<file path="src/rtl/lib_cpu.sv">
`default_nettype none
// +--------------------------------------------------------------------+
// | lib_cpu : shared types for the memory access unit                  |
// | Rev 1.0                                                            |
// +--------------------------------------------------------------------+
package lib_cpu;

  typedef enum logic [1:0] {
    IDLE     = 2'd0,
    REQ      = 2'd1,
    WAIT_RSP = 2'd2,
    DONE     = 2'd3
  } MEM_STATE;

  localparam int MEM_TIMEOUT_W = 8;

endpackage
`default_nettype wire

</file>
<file path="src/rtl/mem_access_unit_if.sv">
`default_nettype none
// +--------------------------------------------------------------------+
// | mem_access_unit_if : request/response bus to unified memory        |
// | Rev 1.0                                                            |
// +--------------------------------------------------------------------+
interface mem_access_unit_if #(
  parameter int ADDR_W = 32,
  parameter int DATA_W = 32
) ();

  logic              bus_req_valid;
  logic              bus_req_ready;
  logic              bus_we;
  logic [ADDR_W-1:0] bus_addr;
  logic [DATA_W-1:0] bus_wdata;
  logic              bus_rsp_valid;
  logic [DATA_W-1:0] bus_rdata;

  modport master (
    output bus_req_valid, bus_we, bus_addr, bus_wdata,
    input  bus_req_ready, bus_rsp_valid, bus_rdata
  );

  modport slave (
    input  bus_req_valid, bus_we, bus_addr, bus_wdata,
    output bus_req_ready, bus_rsp_valid, bus_rdata
  );

endinterface
`default_nettype wire

</file>
<file path="src/rtl/mem_timeout_ctr.sv">
`default_nettype none
// +--------------------------------------------------------------------+
// | mem_timeout_ctr : saturating cycle counter flagging an abort       |
// | Rev 1.0                                                            |
// +--------------------------------------------------------------------+
module mem_timeout_ctr
  import lib_cpu::*;
#(
  parameter int TIMEOUT = 255
) (
  input  logic clk,
  input  logic reset,
  input  logic clear,
  input  logic enable,
  output logic expired
);

  localparam logic [MEM_TIMEOUT_W-1:0] c_last_cnt = MEM_TIMEOUT_W'(TIMEOUT - 1);

  logic [MEM_TIMEOUT_W-1:0] count_q;
  logic [MEM_TIMEOUT_W-1:0] count_d;

  assign expired = (count_q == c_last_cnt);

  always_comb begin
    count_d = count_q;
    if (clear) begin
      count_d = '0;
    end else if (enable && !expired) begin
      count_d = count_q + 1'b1;
    end
  end

  always_ff @(posedge clk) begin
    if (reset) begin
      count_q <= '0;
    end else begin
      count_q <= count_d;
    end
  end

endmodule
`default_nettype wire

</file>
<file path="src/rtl/mem_access_unit.sv">
`default_nettype none
// +--------------------------------------------------------------------+
// | mem_access_unit : sequences one controller memory access onto bus  |
// | Rev 1.0                                                            |
// +--------------------------------------------------------------------+
module mem_access_unit
  import lib_cpu::*;
#(
  parameter int ADDR_W  = 32,
  parameter int DATA_W  = 32,
  parameter int TIMEOUT = 255
) (
  input  logic               clk,
  input  logic               reset,
  input  logic               i_or_d,
  input  logic               ireg_enab,
  input  logic               mem_rd,
  input  logic               mem_wr,
  input  logic [ADDR_W-1:0]  pc,
  input  logic [ADDR_W-1:0]  alu_out,
  input  logic [DATA_W-1:0]  wdata,
  mem_access_unit_if.master  bus,
  output logic [DATA_W-1:0]  instr,
  output logic [DATA_W-1:0]  data_reg,
  output logic               busy,
  output logic               done,
  output logic               err
);

  MEM_STATE          state_q, state_d;
  logic [ADDR_W-1:0] addr_q, addr_d;
  logic [DATA_W-1:0] wdata_q, wdata_d;
  logic              we_q, we_d;
  logic              dest_q, dest_d;
  logic [DATA_W-1:0] instr_q, instr_d;
  logic [DATA_W-1:0] data_reg_q, data_reg_d;
  logic              err_q, err_d;

  logic misaligned;
  logic tmo_expired;

  assign misaligned = (addr_q[1:0] != 2'b00);

  mem_timeout_ctr #(
    .TIMEOUT (TIMEOUT)
  ) u_timeout (
    .clk     (clk),
    .reset   (reset),
    .clear   (state_q == IDLE),
    .enable  ((state_q == REQ) || (state_q == WAIT_RSP)),
    .expired (tmo_expired)
  );

  // A misaligned access parks in REQ for one cycle with valid masked off.
  assign bus.bus_req_valid = (state_q == REQ) && !misaligned;
  assign bus.bus_we        = we_q;
  assign bus.bus_addr      = addr_q;
  assign bus.bus_wdata     = wdata_q;

  assign instr    = instr_q;
  assign data_reg = data_reg_q;
  assign busy     = (state_q != IDLE);
  assign done     = (state_q == DONE);
  assign err      = err_q;

  always_comb begin
    state_d    = state_q;
    addr_d     = addr_q;
    wdata_d    = wdata_q;
    we_d       = we_q;
    dest_d     = dest_q;
    instr_d    = instr_q;
    data_reg_d = data_reg_q;
    err_d      = err_q;
    unique case (state_q)
      IDLE: begin
        if (mem_wr || mem_rd) begin
          addr_d  = i_or_d ? alu_out : pc;
          we_d    = mem_wr;
          wdata_d = wdata;
          dest_d  = ireg_enab;
          err_d   = 1'b0;
          state_d = REQ;
        end
      end
      REQ: begin
        // An accepted request beats a simultaneous expiry: it is already in flight.
        if (misaligned) begin
          err_d   = 1'b1;
          state_d = DONE;
        end else if (bus.bus_req_ready) begin
          state_d = we_q ? DONE : WAIT_RSP;
        end else if (tmo_expired) begin
          err_d   = 1'b1;
          state_d = DONE;
        end
      end
      WAIT_RSP: begin
        if (bus.bus_rsp_valid) begin
          if (dest_q) begin
            instr_d = bus.bus_rdata;
          end else begin
            data_reg_d = bus.bus_rdata;
          end
          state_d = DONE;
        end else if (tmo_expired) begin
          err_d   = 1'b1;
          state_d = DONE;
        end
      end
      DONE: begin
        state_d = IDLE;
      end
      default: begin
        state_d = IDLE;
      end
    endcase
  end

  always_ff @(posedge clk) begin
    if (reset) begin
      state_q    <= IDLE;
      addr_q     <= '0;
      wdata_q    <= '0;
      we_q       <= 1'b0;
      dest_q     <= 1'b0;
      instr_q    <= '0;
      data_reg_q <= '0;
      err_q      <= 1'b0;
    end else begin
      state_q    <= state_d;
      addr_q     <= addr_d;
      wdata_q    <= wdata_d;
      we_q       <= we_d;
      dest_q     <= dest_d;
      instr_q    <= instr_d;
      data_reg_q <= data_reg_d;
      err_q      <= err_d;
    end
  end

endmodule
`default_nettype wire

</file>
<file path="src/flat_wrapper.sv">
// flat-port wrapper written by rule: the top's interface ports become plain ports
module mem_access_unit_flat import lib_cpu::*;
#(
  parameter int ADDR_W  = 32,
  parameter int DATA_W  = 32,
  parameter int TIMEOUT = 255
)
  (clk, reset, i_or_d, ireg_enab, mem_rd, mem_wr, pc, alu_out, wdata, instr, data_reg, busy, done, err, bus_bus_req_valid, bus_bus_we, bus_bus_addr, bus_bus_wdata, bus_bus_req_ready, bus_bus_rsp_valid, bus_bus_rdata);
  mem_access_unit_if #(.ADDR_W(ADDR_W), .DATA_W(DATA_W)) bus_i ();
  input  logic clk;
  input  logic reset;
  input  logic i_or_d;
  input  logic ireg_enab;
  input  logic mem_rd;
  input  logic mem_wr;
  input  logic [ADDR_W-1:0] pc;
  input  logic [ADDR_W-1:0] alu_out;
  input  logic [DATA_W-1:0] wdata;
  output logic [DATA_W-1:0] instr;
  output logic [DATA_W-1:0] data_reg;
  output logic busy;
  output logic done;
  output logic err;
  output wire logic [$bits(bus_i.bus_req_valid)-1:0] bus_bus_req_valid;
  output wire logic [$bits(bus_i.bus_we)-1:0] bus_bus_we;
  output wire logic [$bits(bus_i.bus_addr)-1:0] bus_bus_addr;
  output wire logic [$bits(bus_i.bus_wdata)-1:0] bus_bus_wdata;
  input wire logic [$bits(bus_i.bus_req_ready)-1:0] bus_bus_req_ready;
  input wire logic [$bits(bus_i.bus_rsp_valid)-1:0] bus_bus_rsp_valid;
  input wire logic [$bits(bus_i.bus_rdata)-1:0] bus_bus_rdata;
  assign bus_bus_req_valid = bus_i.bus_req_valid;
  assign bus_bus_we = bus_i.bus_we;
  assign bus_bus_addr = bus_i.bus_addr;
  assign bus_bus_wdata = bus_i.bus_wdata;
  assign bus_i.bus_req_ready = bus_bus_req_ready;
  assign bus_i.bus_rsp_valid = bus_bus_rsp_valid;
  assign bus_i.bus_rdata = bus_bus_rdata;
  mem_access_unit #(.ADDR_W(ADDR_W), .DATA_W(DATA_W), .TIMEOUT(TIMEOUT)) u_core (.clk(clk), .reset(reset), .i_or_d(i_or_d), .ireg_enab(ireg_enab), .mem_rd(mem_rd), .mem_wr(mem_wr), .pc(pc), .alu_out(alu_out), .wdata(wdata), .bus(bus_i), .instr(instr), .data_reg(data_reg), .busy(busy), .done(done), .err(err));
endmodule
</file>
<file path="config.mk">
export PLATFORM = asap7
export DESIGN_NAME = mem_access_unit_flat
export DESIGN_NICKNAME = d
export VERILOG_FILES = /design/src/rtl/lib_cpu.sv /design/src/rtl/mem_access_unit_if.sv /design/src/rtl/mem_timeout_ctr.sv /design/src/rtl/mem_access_unit.sv /design/src/flat_wrapper.sv
export SDC_FILE = /design/constraint.sdc
export NUM_CORES = 1
export LEC_CHECK = 0
export BUFFER_PORTS_ARGS = -buffer_cell BUFx4_ASAP7_75t_R
export CORE_AREA = 1 1 14.9 15.1
export CORNER = WC
export CTS_CLUSTER_DIAMETER = 20
export CTS_CLUSTER_SIZE = 25
export DETAILED_ROUTE_END_ITERATION = 16
export DIE_AREA = 0 0 15.9 16.1
export PLACE_DENSITY = 0.82
export SLEW_MARGIN = 20
export SYNTH_ARGS = -nofsm -noshare
export SYNTH_HDL_FRONTEND = slang
export SYNTH_SLANG_ARGS = --single-unit
</file>
<file path="constraint.sdc">
# times in ps, capacitances in fF
create_clock -name clk -period 450 [get_ports clk]
set_input_delay 67.5 -clock clk [delete_from_list [all_inputs] [get_ports clk]]
set_output_delay 67.5 -clock clk [all_outputs]
set_load 1 [all_outputs]
</file>
==> impl_metrics.csv, run 1 <==
group,metric,value,unit
cells_and_area,finish.instance_area,125,um2
cells_and_area,antennaDiodeCount,0,
setup_path,worstSetupEndpointType,"output port",
setup_path,startpoint,"u_core.state_q[1]",
yosys,synth_top_area_share,0.417,
cells_and_area,final_layout_size_suffix_gt1_frac,0.482,
cts,cts_buffer_depth,2,
cts,cts-root-buf,"BUFx4",
grt,overflow,0,
placement,dpl_cell_area,118,um2
setup_path,r2r_end,"u_core.u_timeout.count_q[3]",
grt,grt_start_max_net_pins,65,
power_and_ir_drop,powerDensity,6830,nW/um2
cells_and_area,area_delta_synth_final,27.0,%
setup_path,cp_data_arrival_time,371,ps
job,maxCapViolations,0,
placement,globalplace.congestion,0.566,
setup_path,worstSetupPathType,"reg -> out",
timing,finalMaxSlewViolations,0,
setup_path,crit_path_start_kind,"register",
floorplanning,die_w,15.9,um
cts,clkTransAtPathRegs,24,ps
grt,grt_pass1_vias,6617,
yosys,avgSynthCellArea,0.122,um2
power_and_ir_drop,ir_worst_vdd,0.00250,V
timing,rsz0062_at_grt,"yes",
detailed_routing,via_per_inst,6.39,
yosys,syn-instance-count,808,
floorplanning,start_util,0.517,
floorplanning,core_area,190,um2
timing,maxSlewHeadroom,0.352,
detailed_routing,first_pass_iters,3,
setup_path,reg2regPathDepth,6,
cts,cts_max_level,4,
grt,grt_first_pass_wirelength,3190,um
detailed_routing,final_antenna_net_count,0,
yosys,ys_seq_area_frac,0.417,
yosys,synthesis.area,98.5,um2
detailed_routing,via_count,6910,
timing,max_freq,2.28,GHz
timing,finalCritPeriodShare,0.975,
timing,setup_viol,0,
floorplanning,die_area,256,um2
floorplanning,rows,51,
detailed_routing,drt_iter0_markers,215,
timing,finalCriticalPeriod,439,ps
cts,clock_latency,121,ps
cells_and_area,layout.nets,1102,
setup_path,crit_end,"busy",
detailed_routing,drc,0,
placement,dp_hpwl,1520,um
yosys,synthDistinctLibCells,28,
yosys,yosys_warnings,1,
timing,clock_skew,7.88,ps
setup_path,r2r_start,"u_core.state_q[1]",
setup_path,ff2ff_setup_slack,19,ps
detailed_routing,drt-total-wl,2050,um
placement,port-buffer-count,268,
detailed_routing,wl_per_cell,1.90,um
yosys,syn_nets,944,
power_and_ir_drop,total_power,0.000854,W
power_and_ir_drop,power_leakage,1820,nW
setup_path,worstPathRequired,383,ps
yosys,synth_area_leader_cell,"DFFHQNx1",
min_path,hold_class,"in -> reg",
floorplanning,die_h,16.1,um
outcome,status,"complete, no violations",
timing,tightestPinTransition,207,ps
floorplanning,ios,269,
cts,cts_sinks,141,
setup_path,path_max_fanout,33,
cts,cts_buffers,17,
cts,cts_tree,"done",
timing,hold_viol,0,
yosys,synthTopCellsByArea,"DFFHQNx1, OA211x2, NAND2x1, BUFx2, INVx1",
grt,grtUsageTotal,0.0964,
yosys,ys_seq_elements,141,
## area by class of cell
type                       count  area, um2
tap                          102       2.97
fill                         977       65.2
inverter                     170       7.54
multi-input combinational    345       37.9
sequential                   141       41.1
clock inverter                12       1.60
clock buffer                  20       4.36
timing repair buffer         291       29.6
## where the power goes
group	switching (W)	total, W	internal (W)	leakage, nW
clock network	0.000126	0.000300	0.000173	111
registers	0.0000152	0.000353	0.000338	378
logic	0.0000834	0.000201	0.000117	1330
total	0.000225	0.000854	0.000627	1820
## cells in the final DEF (no fill, tap or decap), drive strengths merged, types with 5 or more instances in the layout
cell	n
AND2	5
DFFHQN	141
NAND2	103
OR3	36
BUF	311
INV	180
AO21	6
AND3	6
OA211	130
OR4	6
NOR2	6
AOI211	34
## per-stage QoR
| step | util | TNS, ps | instances | worst slack [ps] | hold WS, ps |
|---|---|---|---|---|---|
| floorplan | - | 0 | 808 | 51.7 | 80.9 |
| global placement | 0.621 | 0 | 1039 | 61.1 | 85.0 |
| detailed placement | 0.621 | 0 | 1039 | 53.4 | 84.8 |
| CTS | 0.655 | 0 | 1076 | 1.53 | 3.62 |
| global route | 0.657 | -5.24 | 1081 | -5.24 | 0.116 |
| finish | 0.657 | 0 | 1081 | 11.2 | 7.98 |
## cell families after synthesis
group,count (synthesis),synth area share
xor+xnor,3,0.00488
simple gates,164,0.148
buf+inv,322,0.198
flops,141,0.417
compound gates,178,0.231
## worst min-delay path by stage
stage | startpoint | endpoint | slack [ps] | depth (start not counted)
after floorplan | mem_wr | u_core.bus.bus_we | 81 | 2
after global placement | u_core.bus.bus_addr[23] | u_core.bus.bus_addr[23] | 85 | 1
after detailed placement | u_core.bus.bus_addr[10] | u_core.bus.bus_addr[10] | 85 | 1
after CTS | bus_bus_rdata[26] | u_core.instr[26] | 4 | 2
after global routing | bus_bus_rdata[10] | u_core.instr[10] | 0.1 | 2
final | bus_bus_rdata[3] | u_core.instr[3] | 8 | 2
## metal layers
layer / GRT usage / vias up / wire, um
M3: 0.161 / 437 / 836
M7: 0 / - / 0
M2: 0.205 / 3514 / 745
M6: 0 / 0 / 0
M1: - / 2831 / -
M5: 0.0435 / 0 / 135
M4: 0.0725 / 128 / 336
## Yosys cell counts
| master | n |
|---|---|
| INVx1 | 168 |
| BUFx4f | 5 |
| OAI21x1 | 2 |
| BUFx6f | 6 |
| AO211x2 | 1 |
| OA21x2 | 1 |
| AOI211x1 | 34 |
| BUFx2 | 120 |
| AO21x1 | 6 |
| DFFHQNx1 | 141 |
| OR4x1 | 3 |
| BUFx3 | 21 |
| OR5x1 | 1 |
| NOR2x1 | 6 |
| INVx4 | 1 |
| OA211x2 | 130 |
| OR3x1 | 36 |
| XNOR2x2 | 1 |
| AND3x1 | 6 |
| AND2x4 | 1 |
| AND2x2 | 4 |
| XOR2x2 | 2 |
| AOI21x1 | 3 |
| NAND2x1 | 103 |
| INVx3 | 1 |
| OR4x2 | 3 |
| OA221x2 | 1 |
| OR2x2 | 1 |
## worst max-delay path: stages, from the launching register on
cell and delay [ps]:
DFFHQNx1 88, AND2x4 46, INVx4 17, BUFx10 42, BUFx4 48
## what timing repair did
item,CTS,global route
hold buffers,2,5
gates resized for setup,6,1
setup buffers,3,1
hold endpoints to repair,1,5
pin swaps,1,1
setup endpoints to repair,2,2
Power figures use the tool's default switching activity.
==> run 2: changes to the inputs <==
--- a/config.mk
+++ b/config.mk
@@ -15,2 +15,3 @@
 export PLACE_DENSITY = 0.82
+export SETUP_SLACK_MARGIN = 5.0
 export SLEW_MARGIN = 20
--- a/constraint.sdc
+++ b/constraint.sdc
@@ -4,2 +4,2 @@
 set_output_delay 67.5 -clock clk [all_outputs]
-set_load 1 [all_outputs]
+set_load 5 [all_outputs]
==> impl_metrics.csv, run 2 (synthesized netlist as in run 1, its figures left out) <==
group,metric,value,unit
setup_path,crit_path_start_kind,"register",
power_and_ir_drop,total_power,0.000957,W
timing,setup_tns,0,ps
timing,postLayoutSetupSlackWorst,19.2,ps
timing,finalMaxSlewViolations,0,
timing,rsz0062_at_grt,"no",
outcome,status,"complete, no violations",
timing,clock_skew,7.98,ps
placement,dp_hpwl,1520,um
cts,cts_max_level,4,
setup_path,cp_data_arrival_time,363,ps
detailed_routing,wl_per_cell,1.88,um
grt,overflow,0,
floorplanning,die_w,15.9,um
detailed_routing,via_per_inst,6.32,
detailed_routing,drc,0,
power_and_ir_drop,ir_worst_vdd,0.00333,V
cts,cts_sinks,141,
cells_and_area,area_delta_synth_final,29.8,%
setup_path,worstPathRequired,383,ps
cells_and_area,multiInputGateArea,37.9,um2
detailed_routing,via_count,6950,
cts,clkTransAtPathRegs,24,ps
cells_and_area,layout.cells.non_filler,1100,
timing,maxSlewHeadroom,0.365,
timing,hold_viol,0,
cells_and_area,layout.nets,1121,
setup_path,path_max_fanout,4,
cts,cts_buffer_depth,2,
power_and_ir_drop,powerDensity,7490,nW/um2
grt,grtUsageTotal,0.0970,
detailed_routing,first_pass_iters,3,
min_path,hold_class,"in -> reg",
placement,globalplace.congestion,0.566,
floorplanning,die_h,16.1,um
cells_and_area,regArea,41.1,um2
placement,dp.cells,1039,
floorplanning,die_area,256,um2
timing,max_freq,2.32,GHz
cells_and_area,final_layout_size_suffix_gt1_frac,0.492,
cells_and_area,layout_commonest_cell,"BUFx4",
cts,cts_tree,"done",
cts,clock_latency,122,ps
cts,cts_buffers,17,
placement,port-buffer-count,268,
cts,cts-root-buf,"BUFx4",
floorplanning,rows,51,
timing,setup_viol,0,
detailed_routing,drt_iter0_markers,237,
floorplanning,core_area,190,um2
setup_path,worstSetupEndpointType,"output port",
detailed_routing,final_antenna_net_count,0,
job,maxCapViolations,0,
cells_and_area,fillers,912,
grt,grt_start_max_net_pins,65,
setup_path,ff2ff_setup_slack,30,ps
power_and_ir_drop,power_leakage,1870,nW
grt,grt_first_pass_wirelength,3210,um
placement,detailedPlace.worstSlack,53.1,ps
cells_and_area,antennaDiodeCount,0,
timing,finalCritPeriodShare,0.957,
timing,finalCriticalPeriod,431,ps
floorplanning,start_util,0.517,
grt,grt_pass1_vias,6660,
timing,tightestPinTransition,203,ps
cells_and_area,final_cell_mix,"BUFx4, INVx1, DFFHQNx1, OA211x2, NAND2x1",
detailed_routing,drt-total-wl,2070,um
setup_path,worstSetupPathType,"reg -> out",
floorplanning,ios,269,
-- run 2: cell types whose count changed in the layout (fill, tap and decap cells not counted), sizes merged --
| cell | before | now |
|---|---|---|
| BUF | 311 | 333 |
| INV | 180 | 177 |
-- run 2: routing by layer --
| layer | GRT usage | wire length, um |
|---|---|---|
| M7 | 0 | 0 |
| M5 | 0.0431 | 124 |
| M4 | 0.0737 | 338 |
| M3 | 0.164 | 865 |
| M2 | 0.205 | 745 |
| M6 | 0 | 0 |
-- run 2: final timing paths --
path | endpoint | from | depth (start not counted)
min reg2reg | u_core.bus.bus_addr[26] | u_core.bus.bus_addr[26] | 1
max reg2reg | u_core.u_timeout.count_q[3] | u_core.state_q[0] | 6
min | u_core.instr[19] | bus_bus_rdata[19] | 2
max | done | u_core.state_q[1] | 4
-- run 2: layout make-up --
| cell class | count | area share |
|---|---|---|
| clock inverters | 9 | 0.0104 |
| inverters | 170 | 0.0590 |
| clock buffers | 23 | 0.0450 |
| well taps | 102 | 0.0233 |
| multi-input cells | 345 | 0.296 |
| repair buffers | 310 | 0.244 |
| flip-flops and latches | 141 | 0.322 |
-- run 2: per-stage QoR --
| stage | util | instance area (um2) | hold WS [ps] |
|---|---|---|---|
| finish | 0.672 | 128 | 7.79 |
| global route | 0.672 | 128 | 0.0622 |
| CTS | 0.661 | 126 | 3.03 |
| detailed placement | 0.621 | 118 | 84.7 |
| global placement | 0.621 | 118 | 85.0 |
| floorplan | - | 98.5 | 80.9 |
-- run 2: timing repair --
action,in CTS,in global routing
hold buffers,2,22
resized for setup,5,4
hold endpoints to repair,1,37
setup buffers,3,2
endpoints found under the setup margin,2,2
pin swaps,0,1
-- run 2: critical path: stages (launching register included) --
cell and delay (ps):
DFFHQNx1 93, BUFx3 40, BUFx2 36, NOR2x1 21, BUFx4 49
-- run 2: where the power goes --
group / switching [W] / internal, W
registers: 0.0000153 / 0.000338
clock network: 0.000126 / 0.000227
logic: 0.000129 / 0.000121
total: 0.000270 / 0.000686
==> run 3: changes to the inputs <==
CORE_AREA = 1 1 19.3 19.5   (was 1 1 14.9 15.1)
DIE_AREA = 0 0 20.3 20.5   (was 0 0 15.9 16.1)
PLACE_DENSITY = unset   (was 0.82)
==> impl_metrics.csv, run 3 (synthesized netlist as in run 1, its figures left out) <==
group,metric,value,unit
power_and_ir_drop,powerDensity,7030,nW/um2
setup_path,worst-path-buf-inv,3,
setup_path,crit_end,"bus_bus_req_valid",
outcome,status,"complete, no violations",
placement,dp_hpwl,1620,um
job,maxCapViolations,0,
timing,finalMaxSlewViolations,0,
cells_and_area,layout_commonest_cell,"BUFx4",
placement,port-buffer-count,268,
setup_path,crit_cells,5,
cts,cts_buffers,17,
timing,maxSlewHeadroom,0.355,
setup_path,r2r_end,"u_core.u_timeout.count_q[3]",
grt,grt_start_max_net_pins,65,
setup_path,worstPathRequired,383,ps
setup_path,worstSetupPathType,"reg -> out",
power_and_ir_drop,power_leakage,1850,nW
min_path,worst_hold_startpoint,"pc[10]",
setup_path,ff2ff_setup_slack,26,ps
placement,dp.cells,1072,
detailed_routing,final_antenna_net_count,0,
setup_path,cp_data_arrival_time,357,ps
detailed_routing,wl_m3,843,um
detailed_routing,wl_per_cell,1.96,um
grt,grt_pass1_vias,6698,
cts,cts-root-buf,"BUFx4",
detailed_routing,via_count,6962,
detailed_routing,first_pass_iters,4,
grt,overflow,0,
floorplanning,die_w,20.3,um
floorplanning,core_area,335,um2
setup_path,reg2regPathDepth,6,
cts,clkTransAtPathRegs,24,ps
cells_and_area,fillers,1634,
timing,setup_viol,0,
cts,cts_max_level,4,
cells_and_area,final_cell_mix,"BUFx4, INVx1, DFFHQNx1, OA211x2, NAND2x1",
cells_and_area,layout.nets,1132,
grt,grtUsagem3,0.102,
setup_path,worstSetupEndpointType,"output port",
detailed_routing,drt_iter0_markers,172,
setup_path,startpoint,"u_core.state_q[1]",
setup_path,path_delay_family,"buffers and inverters",
cells_and_area,final_layout_size_suffix_gt1_frac,0.497,
timing,finalCritPeriodShare,0.943,
detailed_routing,drt-total-wl,2240,um
min_path,min_delay_path_depth,4,
cts,cts_tree,"done",
detailed_routing,m2_length,897,um
timing,tightestPinTransition,206,ps
cts,cts_buffer_depth,2,
setup_path,r2r_start,"u_core.state_q[1]",
floorplanning,ios,269,
floorplanning,start_util,0.294,
grt,m4_usage,0.0564,
timing,clock_skew,7.95,ps
cells_and_area,area_delta_synth_final,29.9,%
detailed_routing,routed-wl-m4,376,um
cts,clock_latency,126,ps
setup_path,cp_slowest_cell,"DFFHQNx1",
detailed_routing,drc,0,
detailed_routing,via_per_inst,6.09,
setup_path,crit_path_start_kind,"register",
cts,cts_sinks,141,
cells_and_area,antennaDiodeCount,0,
min_path,hold_class,"in -> reg",
timing,setup_tns,0,ps
setup_path,crit_chain,"BUFx3, BUFx6f, NAND2x2, NOR2x1, BUFx6f",
grt,grt_first_pass_wirelength,3450,um
cells_and_area,regArea,41.1,um2
timing,finalCriticalPeriod,424,ps
setup_path,cpMostUsedCell,"BUFx6f",
floorplanning,rows,68,
floorplanning,die_h,20.5,um
cells_and_area,multiInputGateArea,37.9,um2
timing,rsz0062_at_grt,"yes",
timing,holdWs,15.3,ps
placement,globalplace.congestion,0.548,
cells_and_area,layout.cells.non_filler,1144,
setup_path,slowest_delay,89,ps
timing,max_freq,2.36,GHz
timing,hold_viol,0,
setup_path,path_max_fanout,3,
power_and_ir_drop,ir_worst_vdd,0.00237,V
grt,grt-busiest-layer,"M2",
grt,grtUsageTotal,0.0655,
floorplanning,die_area,416,um2
power_and_ir_drop,total_power,0.000899,W
grt,use_m2,0.144,
==> run 3: worst reg2reg max path, stage delays in order, from the launching register on <==
cell	delay (ps)
DFFHQNx1	88
BUFx3	37
BUFx2	36
XNOR2x2	76
OR4x2	85
XOR2x2	55
AND2x2	28
==> run 3: power by group <==
| part | internal, W | switching, W | leakage (nW) | total, W |
|---|---|---|---|---|
| logic | 0.000124 | 0.000129 | 1360 | 0.000254 |
| registers | 0.000338 | 0.0000149 | 378 | 0.000353 |
| clock network | 0.000175 | 0.000116 | 106 | 0.000292 |
==> run 3: metrics by stage <==
stage | util | instance area (um2) | setup slack, ps
after detailed placement | 0.355 | 119 | 49.2
after CTS | 0.379 | 127 | 5.90
final | 0.382 | 128 | 25.6
after global placement | 0.355 | 119 | 57.0
after floorplan | - | 98.5 | 51.7
after global routing | 0.382 | 128 | 4.89
==> run 3: final cells by class <==
| class | instances | share of cell area |
|---|---|---|
| clock inverters | 7 | 0.00444 |
| flip-flops and latches | 141 | 0.321 |
| multi-input cells | 345 | 0.296 |
| repair buffers | 321 | 0.251 |
| clock buffers | 24 | 0.0369 |
| well taps | 136 | 0.0310 |
| inverters | 170 | 0.0589 |
==> run 3: repair_timing <==
action                     in CTS  in global routing
cloned                          0                  0
setup endpoints to repair       2                  3
hold endpoints to repair       58                  4
setup buffers                   3                  4
gates resized for setup         9                  9
hold buffers                   32                  2
pin swaps                       1                  2
==> run 3: how the worst min path moves through the flow <==
stage                                   end  slack [ps]
detailed placement  u_core.bus.bus_addr[15]          85
floorplan                 u_core.bus.bus_we          81
CTS                        u_core.instr[29]        0.03
global route        u_core.bus.bus_addr[12]           5
global placement    u_core.bus.bus_addr[13]          85
finish              u_core.bus.bus_addr[10]          15
==> run 3: layer usage <==
layer,share of wire,up-vias
M7,0,-
M6,0,0
M5,0.054,0
M4,0.17,112
M3,0.38,459
M2,0.40,3501
M1,-,2890
